Note: the PDK is modified. The flow below ran on IHP SG13G2 with a modified .lib file, in which the cells' delays, pin capacitances and power were randomly rescaled. The results are therefore not those of the original IHP SG13G2. The other PDK files (.lef, .gds, wire RC) are unchanged.

<file path="src/rtl/gpio_bank_irq_if.sv">
// gpio_bank_irq_if
//   Simple CPU bus shared by the GPIO blocks: chip select, separate write and
//   read strobes, 32-bit byte address, 32-bit write data and registered read
//   data returned by the slave one cycle after the read strobe.
//
//   master : bus decoder / CPU side (drives strobes, addr, write_data)
//   slave  : peripheral side (drives read_data)
interface gpio_bank_irq_if;
   logic        chip_select;
   logic        write_enable;
   logic        read_enable;
   logic [31:0] addr;
   logic [31:0] write_data;
   logic [31:0] read_data;

   modport master (
      output chip_select,
      output write_enable,
      output read_enable,
      output addr,
      output write_data,
      input  read_data
   );

   modport slave (
      input  chip_select,
      input  write_enable,
      input  read_enable,
      input  addr,
      input  write_data,
      output read_data
   );
endinterface

</file>
<file path="src/rtl/gpio_bank_irq.sv">
// gpio_bank_irq
//   Memory-mapped GPIO bank with input synchronisers, atomic set/clear/toggle
//   of the output data register, per-pin rising/falling edge detection with
//   write-1-to-clear status and a single registered interrupt line.
//
//   Register map (addr[5:2] decoded, other address bits ignored):
//     0x00 DATA    RW      0x14 TGL     WO  DATA ^= wd
//     0x04 DIR     RW      0x18 RISE_EN RW
//     0x08 READ    RO      0x1C FALL_EN RW
//     0x0C SET     WO      0x20 STATUS  RW1C
//     0x10 CLR     WO      0x24..0x3C reserved, read 0
//
// Ports:
//   clk       system clock, rising edge
//   rst       synchronous active-high reset
//   bus       slave side of the simple CPU bus
//   gpio_in   asynchronous pin inputs
//   gpio_out  pad output data (DATA & DIR)
//   gpio_oe   pad output enables (DIR)
//   irq       level-high aggregated interrupt (registered |STATUS)
module gpio_bank_irq #(
   parameter int GPIO_WIDTH  = 32,
   parameter int SYNC_STAGES = 2
) (
   input  logic                  clk,
   input  logic                  rst,
   gpio_bank_irq_if.slave        bus,
   input  logic [GPIO_WIDTH-1:0] gpio_in,
   output logic [GPIO_WIDTH-1:0] gpio_out,
   output logic [GPIO_WIDTH-1:0] gpio_oe,
   output logic                  irq
);

   // Fewer than two stages cannot be trusted against metastability, so a
   // smaller setting is raised to two.
   localparam int STAGES = (SYNC_STAGES < 2) ? 2 : SYNC_STAGES;

   localparam logic [3:0] A_DATA    = 4'h0;
   localparam logic [3:0] A_DIR     = 4'h1;
   localparam logic [3:0] A_READ    = 4'h2;
   localparam logic [3:0] A_SET     = 4'h3;
   localparam logic [3:0] A_CLR     = 4'h4;
   localparam logic [3:0] A_TGL     = 4'h5;
   localparam logic [3:0] A_RISE_EN = 4'h6;
   localparam logic [3:0] A_FALL_EN = 4'h7;
   localparam logic [3:0] A_STATUS  = 4'h8;

   logic [GPIO_WIDTH-1:0] data_q,    data_d;
   logic [GPIO_WIDTH-1:0] dir_q,     dir_d;
   logic [GPIO_WIDTH-1:0] rise_en_q, rise_en_d;
   logic [GPIO_WIDTH-1:0] fall_en_q, fall_en_d;
   logic [GPIO_WIDTH-1:0] status_q,  status_d;
   logic [GPIO_WIDTH-1:0] prev_q;
   logic [GPIO_WIDTH-1:0] sync_q [STAGES];
   logic [31:0]           read_data_q, read_data_d;
   logic                  irq_q;

   logic                  wr_en;
   logic                  rd_en;
   logic [3:0]            sel;
   logic [GPIO_WIDTH-1:0] wd;
   logic [GPIO_WIDTH-1:0] sync_in;
   logic [GPIO_WIDTH-1:0] read_val;
   logic [GPIO_WIDTH-1:0] rise;
   logic [GPIO_WIDTH-1:0] fall;
   logic [GPIO_WIDTH-1:0] w1c;

   // Address bits outside [5:2] and write data above GPIO_WIDTH are don't-care.
   logic                  unused_bus_bits;
   assign unused_bus_bits = ^{bus.addr[31:6], bus.addr[1:0], bus.write_data};

   assign wr_en   = bus.chip_select & bus.write_enable;
   assign rd_en   = bus.chip_select & bus.read_enable;
   assign sel     = bus.addr[5:2];
   assign wd      = bus.write_data[GPIO_WIDTH-1:0];
   assign sync_in = sync_q[STAGES-1];

   assign read_val = (data_q & dir_q) | (sync_in & ~dir_q);

   // Output pins are masked out, and prev_q always follows sync_in, so a
   // direction change alone can never look like an edge.
   assign rise = sync_in  & ~prev_q & ~dir_q & rise_en_q;
   assign fall = ~sync_in &  prev_q & ~dir_q & fall_en_q;

   assign w1c = (wr_en && (sel == A_STATUS)) ? wd : '0;

   always_comb begin
      data_d    = data_q;
      dir_d     = dir_q;
      rise_en_d = rise_en_q;
      fall_en_d = fall_en_q;
      if (wr_en) begin
         case (sel)
            A_DATA:    data_d    = wd;
            A_DIR:     dir_d     = wd;
            A_SET:     data_d    = data_q | wd;
            A_CLR:     data_d    = data_q & ~wd;
            A_TGL:     data_d    = data_q ^ wd;
            A_RISE_EN: rise_en_d = wd;
            A_FALL_EN: fall_en_d = wd;
            default:   ;
         endcase
      end
   end

   // Clear first, then OR in new events: an event coinciding with its own
   // W1C keeps the bit set so it is not lost.
   always_comb begin
      status_d = (status_q & ~w1c) | rise | fall;
   end

   // Read mux uses the pre-edge register values, so a read colliding with a
   // write to the same register returns the old contents.
   always_comb begin
      read_data_d = read_data_q;
      if (rd_en) begin
         read_data_d = '0;
         case (sel)
            A_DATA:    read_data_d[GPIO_WIDTH-1:0] = data_q;
            A_DIR:     read_data_d[GPIO_WIDTH-1:0] = dir_q;
            A_READ:    read_data_d[GPIO_WIDTH-1:0] = read_val;
            A_RISE_EN: read_data_d[GPIO_WIDTH-1:0] = rise_en_q;
            A_FALL_EN: read_data_d[GPIO_WIDTH-1:0] = fall_en_q;
            A_STATUS:  read_data_d[GPIO_WIDTH-1:0] = status_q;
            default:   ;
         endcase
      end
   end

   always_ff @(posedge clk) begin
      if (rst) begin
         for (int i = 0; i < STAGES; i++) begin
            sync_q[i] <= '0;
         end
      end else begin
         sync_q[0] <= gpio_in;
         for (int i = 1; i < STAGES; i++) begin
            sync_q[i] <= sync_q[i-1];
         end
      end
   end

   always_ff @(posedge clk) begin
      if (rst) begin
         data_q      <= '0;
         dir_q       <= '0;
         rise_en_q   <= '0;
         fall_en_q   <= '0;
         status_q    <= '0;
         prev_q      <= '0;
         read_data_q <= '0;
         irq_q       <= 1'b0;
      end else begin
         data_q      <= data_d;
         dir_q       <= dir_d;
         rise_en_q   <= rise_en_d;
         fall_en_q   <= fall_en_d;
         status_q    <= status_d;
         prev_q      <= sync_in;
         read_data_q <= read_data_d;
         irq_q       <= |status_q;
      end
   end

   assign gpio_out      = data_q & dir_q;
   assign gpio_oe       = dir_q;
   assign irq           = irq_q;
   assign bus.read_data = read_data_q;

endmodule

</file>
<file path="src/flat_wrapper.sv">
// flat-port wrapper written by rule: the top's interface ports become plain ports
module gpio_bank_irq_flat 
#(
   parameter int GPIO_WIDTH  = 32,
   parameter int SYNC_STAGES = 2
)
  (clk, rst, gpio_in, gpio_out, gpio_oe, irq, bus_chip_select, bus_write_enable, bus_read_enable, bus_addr, bus_write_data, bus_read_data);
  gpio_bank_irq_if bus_i ();
  input  logic clk;
  input  logic rst;
  input  logic [GPIO_WIDTH-1:0] gpio_in;
  output logic [GPIO_WIDTH-1:0] gpio_out;
  output logic [GPIO_WIDTH-1:0] gpio_oe;
  output logic irq;
  input wire logic [$bits(bus_i.chip_select)-1:0] bus_chip_select;
  input wire logic [$bits(bus_i.write_enable)-1:0] bus_write_enable;
  input wire logic [$bits(bus_i.read_enable)-1:0] bus_read_enable;
  input wire logic [$bits(bus_i.addr)-1:0] bus_addr;
  input wire logic [$bits(bus_i.write_data)-1:0] bus_write_data;
  output wire logic [$bits(bus_i.read_data)-1:0] bus_read_data;
  assign bus_i.chip_select = bus_chip_select;
  assign bus_i.write_enable = bus_write_enable;
  assign bus_i.read_enable = bus_read_enable;
  assign bus_i.addr = bus_addr;
  assign bus_i.write_data = bus_write_data;
  assign bus_read_data = bus_i.read_data;
  gpio_bank_irq #(.GPIO_WIDTH(GPIO_WIDTH), .SYNC_STAGES(SYNC_STAGES)) u_core (.clk(clk), .rst(rst), .bus(bus_i), .gpio_in(gpio_in), .gpio_out(gpio_out), .gpio_oe(gpio_oe), .irq(irq));
endmodule
</file>
<file path="config.mk">
export PLATFORM = ihp-sg13g2
export DESIGN_NAME = gpio_bank_irq_flat
export DESIGN_NICKNAME = d
export VERILOG_FILES = /design/src/rtl/gpio_bank_irq_if.sv /design/src/rtl/gpio_bank_irq.sv /design/src/flat_wrapper.sv
export SDC_FILE = /design/constraint.sdc
export NUM_CORES = 1
export LEC_CHECK = 0
export ABC_CLOCK_PERIOD_IN_PS = 1600
export BUFFER_PORTS_ARGS = -buffer_cell sg13g2_buf_4
export CELL_PAD_IN_SITES_DETAIL_PLACEMENT = 0
export CELL_PAD_IN_SITES_GLOBAL_PLACEMENT = 1
export CORE_MARGIN = 20
export CORE_UTILIZATION = 51
export CTS_BUF_LIST = sg13g2_buf_8 sg13g2_buf_16
export CTS_CLUSTER_DIAMETER = 200
export DETAILED_ROUTE_END_ITERATION = 12
export LIB_FILES = /design/modified/sg13g2_stdcell_typ_1p20V_25C.lib
export PLACE_DENSITY = 0.95
export SKIP_CTS_REPAIR_TIMING = 1
export SLEW_MARGIN = 20
export SYNTH_ARGS = -nofsm -noshare
export SYNTH_HDL_FRONTEND = slang
export SYNTH_SLANG_ARGS = --single-unit
</file>
<file path="constraint.sdc">
create_clock -name clk -period 1.6 [get_ports clk]
set_clock_uncertainty 0.05 [all_clocks]
set_input_delay 0.08 -clock clk [delete_from_list [all_inputs] [get_ports clk]]
set_output_delay 0.08 -clock clk [all_outputs]
set_load 0.01 [all_outputs]
</file>
<file path="ihp-sg13g2_excerpts/config.mk">
# Some lines of ihp-sg13g2/config.mk
# A value set with ?= is a default, which the design's own settings replace.
export DONT_USE_CELLS += \
sg13g2_lgcp_1 \
sg13g2_sighold \
sg13g2_slgcp_1 \
sg13g2_dfrbp_2
export IO_PLACER_V ?= Metal2
export IO_PLACER_H ?= Metal3
export MIN_ROUTING_LAYER    ?= Metal2
export MAX_ROUTING_LAYER    ?= Metal5
</file>
<file path="ihp-sg13g2_excerpts/tech.lef">
# Some lines of ihp-sg13g2/lef/sg13g2_tech.lef
LAYER Metal1
  TYPE ROUTING ;
  DIRECTION HORIZONTAL ;
  PITCH 0.42 ;
  WIDTH 0.16 ;
END Metal1
LAYER Metal2
  TYPE ROUTING ;
  DIRECTION VERTICAL ;
  PITCH 0.48 ;
  WIDTH 0.20 ;
END Metal2
LAYER Metal3
  TYPE ROUTING ;
  DIRECTION HORIZONTAL ;
  PITCH 0.42 ;
  WIDTH 0.20 ;
END Metal3
LAYER Metal4
  TYPE ROUTING ;
  DIRECTION VERTICAL ;
  PITCH 0.48 ;
  WIDTH 0.20 ;
END Metal4
LAYER Metal5
  TYPE ROUTING ;
  DIRECTION HORIZONTAL ;
  PITCH 0.42 ;
  WIDTH 0.20 ;
END Metal5
# Some lines of ihp-sg13g2/lef/sg13g2_stdcell.lef
SITE CoreSite
  CLASS CORE ;
  SIZE 0.48 BY 3.78 ;
END CoreSite
</file>
<file path="ihp-sg13g2_excerpts/setRC.tcl">
# Some lines of ihp-sg13g2/setRC.tcl
# Resistance in kohm and capacitance in pF, per um of wire. Final timing uses extracted values instead.
set_layer_rc -layer Metal2 -resistance 2.53519E-03 -capacitance 1.69121E-04
set_layer_rc -layer Metal3 -resistance 1.54329E-03 -capacitance 1.82832E-04
set_layer_rc -layer Metal4 -resistance 6.31424E-04 -capacitance 1.66454E-04
set_layer_rc -layer Metal5 -resistance 6.84051E-04 -capacitance 8.57431E-05
set_wire_rc -signal -resistance 2.07259E-03 -capacitance 1.73072E-04
set_wire_rc -clock -resistance 2.48603E-03 -capacitance 1.44812E-04
</file>
<file path="ihp-sg13g2_excerpts/modified/cells.lib">
/* modified .lib: these are not the original PDK's values */
/* Excerpt of the modified library that the flow read. It holds, for a selection of cell families,
   the type with the most total area after synthesis (run 1). Some cells of the worst setup path
   after synthesis (run 1) are included. Delay tables are given for some arcs of that path, cut to
   the rows and columns near its slews and loads. Further tables are examples, with their first few
   index points only. Other cells, attributes and tables are omitted. */
/* /design/modified/sg13g2_stdcell_typ_1p20V_25C.lib (modified) */
library (sg13g2_stdcell_typ_1p20V_25C) {
  delay_model : table_lookup;
  capacitive_load_unit (1,pf);
  leakage_power_unit : "1pW";
  time_unit : "1ns";
  voltage_unit : "1V";
  input_threshold_pct_fall : 50;
  input_threshold_pct_rise : 50;
  nom_voltage : 1.2;
  output_threshold_pct_fall : 50;
  output_threshold_pct_rise : 50;
  slew_lower_threshold_pct_fall : 20;
  slew_lower_threshold_pct_rise : 20;
  slew_upper_threshold_pct_fall : 80;
  slew_upper_threshold_pct_rise : 80;
  power_lut_template (POWER_7x7ds1) {
    variable_1 : input_transition_time;
    variable_2 : total_output_net_capacitance;
  }
  lu_table_template (TIMING_DELAY_7x7ds1) {
    variable_1 : input_net_transition;
    variable_2 : total_output_net_capacitance;
  }
  power_lut_template (passive_POWER_7x1ds1) {
    variable_1 : input_transition_time;
  }
  cell (sg13g2_a21oi_1) {
    area : 9.072;
    cell_leakage_power : 136.228;
    pin (Y) {
      direction : "output";
      function : "!((A1*A2)+B1)";
      internal_power () {
        related_pin : "B1";
        rise_power (POWER_7x7ds1) {
          index_1 ("0.0186, 0.0966");
          index_2 ("0.001, 0.0234, 0.039");
          values ( \
            "0.0030426, 0.00364966, 0.00359366", \
            "0.00296195, 0.00331201, 0.00337718" \
          );
        }
      }
    }
    pin (A1) {
      direction : "input";
      capacitance : 0.00283308;
    }
    pin (A2) {
      direction : "input";
      capacitance : 0.00286652;
    }
    pin (B1) {
      direction : "input";
      capacitance : 0.00270559;
    }
  }
  cell (sg13g2_a21oi_2) {
    area : 14.5152;
    pin (Y) {
      direction : "output";
      function : "!((A1*A2)+B1)";
      timing () {
        related_pin : "A2";
        timing_sense : negative_unate;
        timing_type : combinational;
        cell_fall (TIMING_DELAY_7x7ds1) {
          index_1 ("0.0186, 0.0966");
          index_2 ("0.001, 0.0468");
          values ( \
            "0.0338018, 0.114478", \
            "0.0570214, 0.145509" \
          );
        }
      }
    }
    pin (A1) {
      direction : "input";
      capacitance : 0.00546426;
    }
    pin (A2) {
      direction : "input";
      capacitance : 0.00571546;
    }
    pin (B1) {
      direction : "input";
      capacitance : 0.0053017;
    }
  }
  cell (sg13g2_and2_1) {
    area : 9.072;
    cell_leakage_power : 271.092;
    pin (X) {
      direction : "output";
      function : "(A*B)";
      timing () {
        related_pin : "A";
        timing_sense : positive_unate;
        timing_type : combinational;
        cell_rise (TIMING_DELAY_7x7ds1) {
          index_1 ("0.0186, 0.0966");
          index_2 ("0.001, 0.0234, 0.039");
          values ( \
            "0.0503861, 0.102662, 0.135877", \
            "0.0748503, 0.127866, 0.161023" \
          );
        }
      }
    }
    pin (A) {
      direction : "input";
      capacitance : 0.00244086;
    }
    pin (B) {
      direction : "input";
      capacitance : 0.00243468;
    }
  }
  cell (sg13g2_buf_1) {
    area : 7.2576;
    cell_leakage_power : 169.888;
    pin (X) {
      direction : "output";
      function : "A";
    }
    pin (A) {
      direction : "input";
      capacitance : 0.00185598;
    }
  }
  cell (sg13g2_buf_16) {
    area : 45.36;
    pin (X) {
      direction : "output";
      function : "A";
      timing () {
        related_pin : "A";
        timing_sense : positive_unate;
        timing_type : combinational;
        cell_fall (TIMING_DELAY_7x7ds1) {
          index_1 ("0.0186, 0.0966, 0.174");
          index_2 ("0.001, 0.3744");
          values ( \
            "0.0593355, 0.121786", \
            "0.0941476, 0.157815", \
            "0.117261, 0.182848" \
          );
        }
      }
    }
    pin (A) {
      direction : "input";
      capacitance : 0.0139809;
    }
  }
  cell (sg13g2_buf_8) {
    area : 23.5872;
    pin (X) {
      direction : "output";
      function : "A";
      timing () {
        related_pin : "A";
        timing_sense : positive_unate;
        timing_type : combinational;
        cell_rise (TIMING_DELAY_7x7ds1) {
          index_1 ("0.0186, 0.0966, 0.174");
          index_2 ("0.001, 0.1872, 0.312");
          values ( \
            "0.0525182, 0.120988, 0.162223", \
            "0.0880578, 0.157633, 0.198728", \
            "0.111179, 0.182601, 0.223607" \
          );
        }
        cell_fall (TIMING_DELAY_7x7ds1) {
          index_1 ("0.0186, 0.0966");
          index_2 ("0.001, 0.1872");
          values ( \
            "0.0592584, 0.120869", \
            "0.0941861, 0.156934" \
          );
        }
      }
    }
    pin (A) {
      direction : "input";
      capacitance : 0.00702394;
    }
  }
  cell (sg13g2_dfrbpq_1) {
    area : 48.9888;
    cell_leakage_power : 893.403;
    pin (Q) {
      direction : "output";
      function : "IQ";
      timing () {
        related_pin : "CLK";
        timing_sense : non_unate;
        timing_type : rising_edge;
        cell_rise (TIMING_DELAY_7x7ds1) {
          index_1 ("0.0186, 0.0966, 0.174");
          index_2 ("0.001, 0.0234, 0.039");
          values ( \
            "0.0828454, 0.117425, 0.140382", \
            "0.102758, 0.137642, 0.160661", \
            "0.116363, 0.151182, 0.174196" \
          );
        }
      }
    }
    pin (CLK) {
      direction : "input";
      capacitance : 0.00290816;
      internal_power () {
        rise_power (passive_POWER_7x1ds1) {
          index_1 ("0.0186, 0.0966");
          values ( \
            "0.0152446, 0.0147115" \
          );
        }
      }
    }
    pin (D) {
      direction : "input";
      capacitance : 0.0014906;
    }
    pin (RESET_B) {
      direction : "input";
      capacitance : 0.00534099;
    }
    ff (IQ,IQN) {
      clear : "RESET_B'";
      clocked_on : "CLK";
      next_state : "D";
    }
  }
  cell (sg13g2_inv_1) {
    area : 5.4432;
    cell_leakage_power : 104.585;
    pin (Y) {
      direction : "output";
      function : "!(A)";
      timing () {
        related_pin : "A";
        timing_sense : negative_unate;
        timing_type : combinational;
        cell_rise (TIMING_DELAY_7x7ds1) {
          index_1 ("0.0186, 0.0966, 0.174");
          index_2 ("0.001, 0.0234, 0.039");
          values ( \
            "0.0108993, 0.0449954, 0.0679126", \
            "0.0211117, 0.0675109, 0.0913413", \
            "0.0262134, 0.0853459, 0.111956" \
          );
        }
      }
    }
    pin (A) {
      direction : "input";
      capacitance : 0.00249468;
    }
  }
  cell (sg13g2_mux2_1) {
    area : 18.144;
    cell_leakage_power : 440.947;
    pin (X) {
      direction : "output";
      function : "(!S*A0)+(S*A1)";
      timing () {
        related_pin : "A0";
        timing_sense : positive_unate;
        timing_type : combinational;
        cell_rise (TIMING_DELAY_7x7ds1) {
          index_1 ("0.0186, 0.0966");
          index_2 ("0.001, 0.0234, 0.039");
          values ( \
            "0.074652, 0.141382, 0.183326", \
            "0.108209, 0.175254, 0.217289" \
          );
        }
      }
    }
    pin (A0) {
      direction : "input";
      capacitance : 0.00272494;
    }
    pin (A1) {
      direction : "input";
      capacitance : 0.00282692;
    }
    pin (S) {
      direction : "input";
      capacitance : 0.0049493;
    }
  }
  cell (sg13g2_nand2_1) {
    area : 7.2576;
    cell_leakage_power : 161.679;
    pin (Y) {
      direction : "output";
      function : "!(A*B)";
      internal_power () {
        related_pin : "B";
        rise_power (POWER_7x7ds1) {
          index_1 ("0.0186, 0.0966, 0.174");
          index_2 ("0.001, 0.0234, 0.039");
          values ( \
            "0.00222505, 0.00239335, 0.00236519", \
            "0.00205104, 0.00223807, 0.002244", \
            "0.00218375, 0.00216773, 0.00221006" \
          );
        }
      }
    }
    pin (A) {
      direction : "input";
      capacitance : 0.00346312;
    }
    pin (B) {
      direction : "input";
      capacitance : 0.00357374;
    }
  }
  cell (sg13g2_nand2b_2) {
    area : 14.5152;
    pin (Y) {
      direction : "output";
      function : "!(!A_N*B)";
      timing () {
        related_pin : "B";
        timing_sense : negative_unate;
        timing_type : combinational;
        cell_fall (TIMING_DELAY_7x7ds1) {
          index_1 ("0.0186, 0.0966");
          index_2 ("0.001, 0.0468, 0.078");
          values ( \
            "0.0258467, 0.12135, 0.184069", \
            "0.0456355, 0.160153, 0.22358" \
          );
        }
      }
    }
    pin (A_N) {
      direction : "input";
      capacitance : 0.00263962;
    }
    pin (B) {
      direction : "input";
      capacitance : 0.00673879;
    }
  }
  cell (sg13g2_nand3b_1) {
    area : 12.7008;
    pin (Y) {
      direction : "output";
      function : "!(!A_N*B*C)";
      timing () {
        related_pin : "C";
        timing_sense : negative_unate;
        timing_type : combinational;
        cell_fall (TIMING_DELAY_7x7ds1) {
          index_1 ("0.0186, 0.0966");
          index_2 ("0.001, 0.0234");
          values ( \
            "0.0566206, 0.184532", \
            "0.0801084, 0.213334" \
          );
        }
      }
    }
    pin (A_N) {
      direction : "input";
      capacitance : 0.00266707;
    }
    pin (B) {
      direction : "input";
      capacitance : 0.00356771;
    }
    pin (C) {
      direction : "input";
      capacitance : 0.00358781;
    }
  }
  cell (sg13g2_nor2_2) {
    area : 10.8864;
    pin (Y) {
      direction : "output";
      function : "!(A+B)";
      timing () {
        related_pin : "B";
        timing_sense : negative_unate;
        timing_type : combinational;
        cell_rise (TIMING_DELAY_7x7ds1) {
          index_1 ("0.0186, 0.0966");
          index_2 ("0.001, 0.0234");
          values ( \
            "0.0180153, 0.057604", \
            "0.0299192, 0.0772804" \
          );
        }
      }
    }
    pin (A) {
      direction : "input";
      capacitance : 0.00493282;
    }
    pin (B) {
      direction : "input";
      capacitance : 0.00476367;
    }
  }
  cell (sg13g2_nor2b_1) {
    area : 9.072;
    cell_leakage_power : 130.258;
    pin (Y) {
      direction : "output";
      function : "!(A+!B_N)";
    }
    pin (A) {
      direction : "input";
      capacitance : 0.00248496;
    }
    pin (B_N) {
      direction : "input";
      capacitance : 0.00192604;
    }
  }
  cell (sg13g2_o21ai_1) {
    area : 9.072;
    cell_leakage_power : 205.157;
    pin (Y) {
      direction : "output";
      function : "!((A1+A2)*B1)";
      timing () {
        related_pin : "A1";
        timing_sense : negative_unate;
        timing_type : combinational;
        cell_rise (TIMING_DELAY_7x7ds1) {
          index_1 ("0.0186, 0.0966");
          index_2 ("0.001, 0.0234, 0.039");
          values ( \
            "0.0541416, 0.181138, 0.268097", \
            "0.0772321, 0.207386, 0.294574" \
          );
        }
      }
    }
    pin (A1) {
      direction : "input";
      capacitance : 0.00333783;
    }
    pin (A2) {
      direction : "input";
      capacitance : 0.00330719;
    }
    pin (B1) {
      direction : "input";
      capacitance : 0.00317753;
    }
  }
  cell (sg13g2_or2_1) {
    area : 9.072;
    cell_leakage_power : 151.661;
    pin (X) {
      direction : "output";
      function : "(A+B)";
      timing () {
        related_pin : "A";
        timing_sense : positive_unate;
        timing_type : combinational;
        cell_rise (TIMING_DELAY_7x7ds1) {
          index_1 ("0.0186, 0.0966, 0.174");
          index_2 ("0.001, 0.0234");
          values ( \
            "0.0276197, 0.0599471", \
            "0.0458299, 0.0784137", \
            "0.0575735, 0.0905834" \
          );
        }
      }
    }
    pin (A) {
      direction : "input";
      capacitance : 0.0025675;
    }
    pin (B) {
      direction : "input";
      capacitance : 0.002389;
    }
  }
  cell (sg13g2_tiehi) {
    area : 7.2576;
    cell_leakage_power : 59.2274;
    pin (L_HI) {
      direction : "output";
      function : "1";
    }
  }
  cell (sg13g2_xnor2_1) {
    area : 14.5152;
    cell_leakage_power : 255.145;
    pin (Y) {
      direction : "output";
      function : "!(A^B)";
      timing () {
        related_pin : "A";
        timing_sense : non_unate;
        timing_type : combinational;
        cell_rise (TIMING_DELAY_7x7ds1) {
          index_1 ("0.0186, 0.0966, 0.174");
          index_2 ("0.001, 0.0234");
          values ( \
            "0.0315497, 0.108121", \
            "0.0475239, 0.126778", \
            "0.0574474, 0.142893" \
          );
        }
      }
    }
    pin (A) {
      direction : "input";
      capacitance : 0.00685858;
    }
    pin (B) {
      direction : "input";
      capacitance : 0.00620774;
    }
  }
}
</file>
Results with the modified .lib:
# [Word-level counts from Yosys, hierarchy flattened]
# Memory sizes are Yosys's and may differ from the RTL's.
# Index checks and enable logic that the tools add are counted.
[word_totals] in_bits=101 output_inout_bits=97 register_bits=225 memories=1 wordCells=57 mem_bits_rw=64
[memory_table] memory="u_core.sync_q" words=2 width=32 rd=2 rd_ports_with_merged_regs=0 write_ports=2 line="gpio_bank_irq.sv:54" text="logic [GPIO_WIDTH-1:0] sync_q [STAGES];"
[op_classes] n_bitwise=24 n_reduce_logical=8 n_eq_ne=8 n_mux=8
[ops] op="$and A32 B32 Y32" count=10
[ops] op="$pmux W32 S6" count=1
[ops] op="$not A32 Y32" count=5
[ops] op="$or A32 B32 Y32" count=4
[ops] op="$pmux W32 S4" count=1
[ops] op="$mux W32" count=3
[ops] op="$reduce_or A32 Y1" count=1
[ops] op="$xor A32 B32 Y32" count=1
[ops] op="$eq A4 B3 Y1 const B" count=4
[ops] op="$eq A4 B2 Y1 const B" count=2
[ops] op="$reduce_and A2 Y1" count=4
[ops] op="$eq A4 B1 Y1 const B" count=1
[ops] op="$eq A4 B4 Y1 const B" count=1
[ops] op="$logic_not A4 Y1" count=1
[ops] op="$reduce_bool A4 Y1" count=1
[ops] op="$mux W1" count=3
[ops] op="$and A1 B1 Y1" count=2
[ops] op="$or A1 B1 Y1" count=2
[ops] op="$logic_and A1 B1 Y1" count=1

# [Longest topological paths before layout]
# Gate-level depths: netlist (run 1).
[depth] depth_word=7 mapped_depth=10 depth_no_buf=5

# [Least setup slack after synthesis (run 1)]
# No wires, ideal clock.
[synth_path] kind="input -> register" startpoint="in bus_addr[4]" endpoint="reg u_core.fall_en_q[10]" path_slack_ns=0.798 t_required_ns=1.482 t_arrival_ns=0.685 setup_ns=0.068 path_buffers=5 cell_stages=10 cell_sequence="buf_16 > nand3b_1 > buf_8 > nor2_2 > buf_8 > nand2b_2 > buf_8 > buf_16 > nand2_2 > a21oi_2"
[synth_between] elab_chain_cells=2
[synth_rtl] item="start: declaration" line="flat_wrapper.sv:18" text="input wire logic [$bits(bus_i.addr)-1:0] bus_addr;"
[synth_rtl] item="$eq A4 B3 Y1" line="gpio_bank_irq.sv:93" text="case (sel)"
[synth_rtl] item="$reduce_and A2 Y1 (no line)"
[synth_rtl] item="end signal: assignment" line="gpio_bank_irq.sv:157" text="fall_en_q <= fall_en_d;"
[synth_rtl] item="end: declaration" line="gpio_bank_irq.sv:51" text="logic [GPIO_WIDTH-1:0] fall_en_q, fall_en_d;"
# No other way between the ends.
# A chain may end at the register's enable or synchronous reset.

# [Worst setup path after layout (run 1)]
[layout_path] startpoint="in bus_addr[4]" endpoint="reg u_core.fall_en_q[4]"
# Same word-level chain as after synthesis.

# [Use of the excerpt's cells after synthesis (run 1)]
[synth_cells_by_type] lib_cell="dfrbpq_1" count=289 area_um2=14157.8
[synth_cells_by_type] lib_cell="a21oi_1" count=193 area_um2=1750.9
[synth_cells_by_type] lib_cell="nand2_1" count=167 area_um2=1212.0
[synth_cells_by_type] lib_cell="nor2b_1" count=127 area_um2=1152.1
[synth_cells_by_type] lib_cell="o21ai_1" count=111 area_um2=1007.0
[synth_cells_by_type] lib_cell="a21oi_2" count=63 area_um2=914.5
[synth_cells_by_type] lib_cell="buf_1" count=118 area_um2=856.4
[synth_cells_by_type] lib_cell="buf_8" count=36 area_um2=849.1
[synth_cells_by_type] lib_cell="nand3b_1" count=66 area_um2=838.3
[synth_cells_by_type] lib_cell="and2_1" count=61 area_um2=553.4
[synth_cells_by_type] lib_cell="buf_16" count=8 area_um2=362.9
[synth_cells_by_type] lib_cell="mux2_1" count=11 area_um2=199.6
[synth_cells_by_type] lib_cell="nand2b_2" count=2 area_um2=29.0
[synth_cells_by_type] lib_cell="nor2_2" count=2 area_um2=21.8
[synth_cells_by_type] lib_cell="or2_1" count=2 area_um2=18.1
[synth_cells_by_type] lib_cell="inv_1" count=3 area_um2=16.3
[synth_cells_by_type] lib_cell="xnor2_1" count=1 area_um2=14.5
[synth_cells_by_type] lib_cell="tiehi" count=1 area_um2=7.3
[synth_cells_by_type] lib_cell="types not in the excerpt (15)" count=323 area_um2=3242.7
[synth_cells_by_type] lib_cell="all cells" count=1584 area_um2=27203.6

# [Cell delays on the worst setup path before layout (run 1)]
# No wires, ideal clock.
[synth_launch] kind="input -> register" input_arrival_ns=0.0800
[synth_path_arcs] lib_cell="buf_16" pins="A->X" edge_in_out="rise->rise" input_transition_ns=0.0000 output_load_pF=0.0232 cell_delay_ns=0.0483 t_out_ns=0.1283
[synth_path_arcs] lib_cell="nand3b_1" pins="C->Y" edge_in_out="rise->fall" input_transition_ns=0.0178 output_load_pF=0.0069 cell_delay_ns=0.0901 t_out_ns=0.2184
[synth_path_arcs] lib_cell="buf_8" pins="A->X" edge_in_out="fall->fall" input_transition_ns=0.0786 output_load_pF=0.0368 cell_delay_ns=0.0982 t_out_ns=0.3165
[synth_path_arcs] lib_cell="nor2_2" pins="B->Y" edge_in_out="fall->rise" input_transition_ns=0.0292 output_load_pF=0.0071 cell_delay_ns=0.0308 t_out_ns=0.3473
[synth_path_arcs] lib_cell="buf_8" pins="A->X" edge_in_out="rise->rise" input_transition_ns=0.0285 output_load_pF=0.0339 cell_delay_ns=0.0691 t_out_ns=0.4165
[synth_path_arcs] lib_cell="nand2b_2" pins="B->Y" edge_in_out="rise->fall" input_transition_ns=0.0288 output_load_pF=0.0069 cell_delay_ns=0.0411 t_out_ns=0.4575
[synth_path_arcs] lib_cell="buf_8" pins="A->X" edge_in_out="fall->fall" input_transition_ns=0.0353 output_load_pF=0.0481 cell_delay_ns=0.0824 t_out_ns=0.5399
[synth_path_arcs] lib_cell="buf_16" pins="A->X" edge_in_out="fall->fall" input_transition_ns=0.0318 output_load_pF=0.0657 cell_delay_ns=0.0761 t_out_ns=0.6160
[synth_path_arcs] lib_cell="nand2_2" pins="B->Y" edge_in_out="fall->rise" input_transition_ns=0.0268 output_load_pF=0.0058 cell_delay_ns=0.0322 t_out_ns=0.6482
[synth_path_arcs] lib_cell="a21oi_2" pins="A2->Y" edge_in_out="rise->fall" input_transition_ns=0.0251 output_load_pF=0.0015 cell_delay_ns=0.0366 t_out_ns=0.6848
[synth_capture] t_arrival_ns=0.6848 t_required_ns=1.4825 path_slack_ns=0.7976

Results with the modified .lib:
==> reports/metrics.csv, run 1 <==
metric,value,unit
synth_largest_type_area_fraction,52.0,%
metal2_usage,27.5,%
wire_per_inst,29.6,um
clk_pin_slew_worst_paths,0.02,ns
seq_area_frac_synth,52.0,%
preCtsSetupSlack,0.295,ns
grt_antenna_before_repair,0,
post_drt_via_cell_ratio,5.93,
synthDistinctLibCells,33,
cp_slowest_stage_delay,0.34,ns
grt.busiest_layer,Metal2,
power.leakage,1660,nW
seqCellArea,14200,um2
critPathMostFrequentCell,sg13g2_buf_1,
drive_gt1_share,17.1,%
placement.cell_area,30500,um2
power_per_cell_area,606,nW/um2
crit_path_cell_trace,"buf_4, nand3b_1, buf_1, nor3_2, buf_1, nand2_1, a21oi_2, dlygate4sd3_1",
post-route-worst-setup-slack,0.249,ns
multiInputGateArea,10600,um2
antennaDiodeCount,0,
floorplan.die_area,73400,um2
die_w,271,um
yosys-top-cells-area,"sg13g2_dfrbpq_1 52%, sg13g2_a21oi_1 6.4%, sg13g2_nand2_1 4.5%",
grt_first_pass_wirelength,92.7,mm
synthesis.instances,1584,
metal4_global_route_usage,0.330,%
grt_setup_unrepaired,false,
hold-worst-slack,0.0342,ns
mappedNetlistArea,27200,um2
start_util,52.1,%
tritoncts,done,
fanout_violations,0,
fin_setup_tns,0,ns
use_metal3,17.0,%
timing.slew.headroom,80.9,%
die_y,271,um
final_hold_viol_count,0,
max-vdd-ir-drop,12.4,mV
num_vias,12600,
worst-path-buf-inv,4,
core_region_area,52300,um2
htree_levels,3,
layout-area-overhead-vs-synth,23.6,%
port_buffers,169,
global_route.overflow_total,0,
filler_cell_count,2537,
worst_path_max_delay_cell,sg13g2_dlygate4sd3_1,
crit_arrival,1.51,ns
wl,62.7,mm
finalWorstPathRequiredPeriod,1.35,ns
cts_num_sinks,289,
synth.avg_cell_area,17.2,um2
drt_iter0_drc,928,
finish.net_count,2216,
status,"complete, no violations",
finalMaxSlewViolations,0,
place.gp.congestion,0.521,
cts-buffers-inserted,46,
drt.antenna.violating_nets,0,
cts_max_path_buffers,3,
number_of_global_route_vias_before_repair,12400,
synth.ff_latch_count,289,
post-synth-top-count-cell,sg13g2_dfrbpq_1,
start_kind,input port,
tap_cells,0,
ios,198,
insertion_delay,0.27,ns
postSynth.topFlopCell,sg13g2_dfrbpq_1,
fin_util,64.4,%
ctsRootBufferMaster,sg13g2_buf_8,
crit_path_max_fanout,8,
max_slew.worst_pin.slew,0.479,ns
largest_net_degree_at_the_start_of_global_routing,9,
setup_viol_count_final,0,
worst_path_dominant_cell_family,buffers and inverters,
critPathCaptureType,register,
timing.critical_path.required,1.76,ns
fp-row-count,60,
timing.final.crit_share,84.4,%
cap_violations,0,
yosysWarnings,1,
achievable-frequency,0.740,GHz
post-route-drc-count,0,
dp_hpwl,47.5,mm
netlist_top_cells_count,"289 x sg13g2_dfrbpq_1, 193 x sg13g2_a21oi_1, 167 x sg13g2_nand2_1, 127 x sg13g2_nor2b_1, 118 x sg13g2_buf_1",
globalRouteTotalUtil,10.9,%
holdCritPathClass,in -> reg,
post-synth-top-area-cell,sg13g2_dfrbpq_1,
post-route-cell-area,33600,um2
setup.worst_path.class,in -> reg,
drt_first_pass_iters,5,
## power breakdown
part	internal, mW	switching (mW)	total, mW
clock network	3.53	2.07	5.60
registers	13.8	0.0849	13.9
logic	0.408	0.496	0.904
total	17.7	2.65	20.4
## tightest hold or removal path, cell delays in order
cell and delay (ns):
sg13g2_buf_4 0.08, sg13g2_or2_1 0.07, sg13g2_nor2_1 0.03, sg13g2_a21oi_1 0.03
sg13g2_a21oi_1 0.04
## flip-flops by register name, summed over array words and instances (netlist names)
signal,flops
u_core.sync_q,64
u_core.bus.read_data,32
u_core.data_q,32
u_core.fall_en_q,32
u_core.gpio_oe,32
u_core.prev_q,32
u_core.rise_en_q,32
u_core.status_q,32
u_core.irq,1
## cells by family (layout without fill, tap and decap cells)
group	Yosys count	after routing	synth area share [%]
compound gates	434	434	16.5
flops	289	289	52.0
simple gates	652	652	21.8
mux	11	11	0.734
other cells	1	289	0.0267
xor+xnor	1	1	0.0534
buf+inv	196	442	8.87
## cell usage in the layout, fill, tap and decap left out, types with 9 or more instances in the layout
cell                  count
sg13g2_dfrbpq_1         289
sg13g2_tiehi            289
sg13g2_a21oi_1          193
sg13g2_buf_4            169
sg13g2_nand2_1          167
sg13g2_buf_1            140
sg13g2_nor2b_1          127
sg13g2_o21ai_1          111
sg13g2_nor2_1            72
sg13g2_dlygate4sd3_1     68
sg13g2_nand3b_1          66
sg13g2_a21oi_2           63
sg13g2_nand2_2           62
sg13g2_and2_1            61
sg13g2_nand3_1           47
sg13g2_buf_16            40
sg13g2_a22oi_1           39
sg13g2_a221oi_1          21
sg13g2_nand2b_1          18
sg13g2_mux2_1            11
sg13g2_nand4_1           11
sg13g2_buf_2             10
sg13g2_nor4_1             9
sg13g2_buf_8              9
## routing by layer
| metal | vias up | routed length [um] |
|---|---|---|
| Metal5 | - | 75 |
| Metal4 | 10 | 3410 |
| Metal3 | 489 | 27000 |
| Metal2 | 5692 | 32200 |
| Metal1 | 6368 | - |
## cell type report
type                            count  area share (%)
Clock buffer                       49            6.03
Inverter                            4          0.0701
Clock inverter                      2          0.0701
Timing Repair Buffer              387            13.9
Tie cell                          289            6.24
Sequential cell                   289            42.1
Multi-Input combinational cell   1098            31.6
## path summary, 6_finish.rpt
check / to / from / cells after the start / slack (ns)
worst max-delay path: u_core.fall_en_q[4] / bus_addr[4] / 8 / 0.25
worst min-delay path: u_core.bus.read_data[31] / bus_addr[5] / 5 / 0.03
worst max register to register: u_core.bus.read_data[7] / u_core.gpio_oe[7] / 4 / 0.87
worst min register to register: u_core.sync_q[0][53] / u_core.sync_q[0][21] / 1 / 0.08
## stage by stage
stage                     power, mW  instances
final                          20.4       2118
after global routing           20.8       2118
after CTS                      20.3       2050
after detailed placement       14.8       1999
after global placement         14.7       1999
after floorplan                14.5       1872
Power figures use the tool's default switching activity.
==> run 2: changes to the inputs <==
- ABC_CLOCK_PERIOD_IN_PS: 1600 -> 1230
- CORE_UTILIZATION: 51 -> 43
- PLACE_DENSITY: 0.95 -> 0.88
- clock period: 1.6 -> 1.23 ns (I/O delays scaled with it)
Results with the modified .lib:
==> run 2 against run 1 <==
Total power rose by 30%. Sequential share of layout area shrank 0.22 points. Hold slack better by 0.029 ns. Sequential power rose by 29%. Non-clock buffer count up 19.
==> reports/metrics.csv, run 2 (synthesized netlist as in run 1, its figures left out) <==
metric,value,unit,change
number_of_flip_flops_in_the_largest_register,64,,unchanged
reg2reg_depth,4,,unchanged
achievable-frequency,1.06,GHz,
grt_first_pass_wirelength,96.3,mm,+4.0%
share_comb_of_total_power,4.5,%,about the same
global_route.overflow_total,0,,unchanged
holdPathEnd,u_core.bus.read_data[7],,
power.leakage,2240,nW,+34%
status,"complete, no violations",,
crit_path_max_fanout,8,,unchanged
ctsRootBufferMaster,sg13g2_buf_8,,
drt_first_pass_iters,4,,-1
grt_setup_unrepaired,false,,
reg2reg_from,u_core.status_q[23],,
clkPwrFrac,27.6,%,about the same
number_of_global_route_vias_before_repair,12400,,-0.24%
holdCritStartpoint,bus_read_enable,,
fin_setup_tns,0,ns,unchanged
timing.critical_path.required,1.39,ns,-0.37 ns
highest_count_cells_in_the_layout_ignoring_fill_and_taps,"289 x sg13g2_dfrbpq_1, 289 x sg13g2_tiehi, 193 x sg13g2_a21oi_1, 169 x sg13g2_buf_4, 167 x sg13g2_nand2_1",,
antennaDiodeCount,0,,unchanged
drt.antenna.violating_nets,0,,unchanged
tap_cells,0,,unchanged
dp_hpwl,49.7,mm,+4.8%
finalMaxSlewViolations,0,,unchanged
die_y,292,um,+7.6%
wl,65.0,mm,+3.7%
hold-path-cell-count,4,,-1
cts_num_sinks,289,,unchanged
pwr-share-seq,67.9,%,-0.2 points
port_buffers,169,,unchanged
die_w,292,um,+7.6%
floorplan.die_area,85000,um2,+16%
timing.final.crit_share,76.5,%,
setup_viol_count_final,0,,unchanged
max-vdd-ir-drop,23.6,mV,+91%
p_sw_share,13.2,%,+0.15 points
finalWorstPathRequiredPeriod,0.940,ns,
post-route-drc-count,0,,unchanged
max_slew.worst_pin.slew,0.306,ns,-0.172 ns
critPathCaptureType,register,,
placement.cell_area,30600,um2,+0.57%
fp-row-count,65,,+8.3%
insertion_delay,0.27,ns,about the same
setup.worst_path.class,in -> reg,,
power.internal,23.1,mW,+30%
rrSetupSlack,0.45,ns,-0.42 ns
final_hold_viol_count,0,,unchanged
power_per_cell_area,786,nW/um2,+30%
r2r-end,u_core.irq,,
cap_violations,0,,unchanged
registers.top_by_ff_count,u_core.sync_q,,
finish.net_count,2235,,+0.86%
htree_levels,3,,unchanged
num_vias,12600,,+0.25%
fanout_violations,0,,unchanged
layout-area-overhead-vs-synth,24.2,%,
timing.slew.headroom,87.8,%,+6.9 points
tritoncts,done,,
start_util,44.1,%,-8.0 points
ios,198,,unchanged
grt_antenna_before_repair,0,,unchanged
cts_max_path_buffers,3,,unchanged
holdCritPathClass,in -> reg,,
wire_per_inst,30.4,um,+2.8%
crit_arrival,1.10,ns,-0.41 ns
globalRouteTotalUtil,9.87,%,-1.0 points
post_drt_via_cell_ratio,5.89,,-0.64%
cts-buffers-inserted,46,,unchanged
largest_net_degree_at_the_start_of_global_routing,9,,unchanged
place.gp.congestion,0.513,,-1.4%
core_region_area,61700,um2,+18%
clk_pin_slew_worst_paths,0.02,ns,about the same
drt_iter0_drc,732,,-21%
drive_gt1_share,17.9,%,+0.78 points
start_kind,input port,,
post-route-cell-area,33800,um2,+0.52%
switchingPower,3.50,mW,+32%
run 2: worst max-delay path, cell delays in order:
cell and delay [ns]:
sg13g2_dlygate4sd3_1 0.33, sg13g2_buf_4 0.13, sg13g2_buf_2 0.14, sg13g2_buf_1 0.18
sg13g2_buf_1 0.21, sg13g2_a21oi_1 0.05
run 2: routing by layer:
metal	wire length, um	track usage [%]	share of wire (%)
Metal2	33500	24.4	52
Metal3	28800	15.7	44
Metal4	2610	0.288	4.0
Metal5	66	0.0202	0.10
run 2: power by group through the flow:
stage	clock network, mW	registers (mW)	logic (mW)
2_1_floorplan	0	18.1	0.706
3_3_place_gp	0	18.2	1.04
3_5_place_dp	0	18.2	1.05
4_1_cts	7.36	18.0	1.06
5_1_grt	7.70	18.1	1.31
6_report	7.32	18.0	1.20
run 2: cell type report:
class / count / area (um2)
repair buffers: 406 / 4840
flip-flops and latches: 289 / 14200
clock buffers: 49 / 2030
inverters: 4 / 23.6
tie cells: 289 / 2100
multi-input cells: 1098 / 10600
fillers: 3348 / 27900
clock inverters: 2 / 23.6
run 2: how the worst max path moves through the flow:
stage	startpoint	end	cells after the start
6_report	rst	u_core.gpio_oe[14]	6
5_1_grt	bus_addr[4]	u_core.fall_en_q[0]	7
4_1_cts	bus_addr[4]	u_core.rise_en_q[25]	7
3_5_place_dp	bus_addr[4]	u_core.rise_en_q[20]	7
3_3_place_gp	bus_addr[4]	u_core.fall_en_q[31]	7
2_1_floorplan	bus_addr[4]	u_core.fall_en_q[10]	10
run 2: through the flow:
step                      setup slack [ns]  utilization [%]  std cells  power, mW  hold WS [ns]
after detailed placement            0.0699             49.7       2018       19.2        0.0805
after CTS                            0.336             53.0       2069       26.5        -0.195
after floorplan                      0.446                -       1872       18.8        0.0607
after global routing                 0.253             54.8       2137       27.1        0.0545
after global placement              0.0736             49.7       2018       19.2        0.0804
final                                0.290             54.8       2137       26.6        0.0636
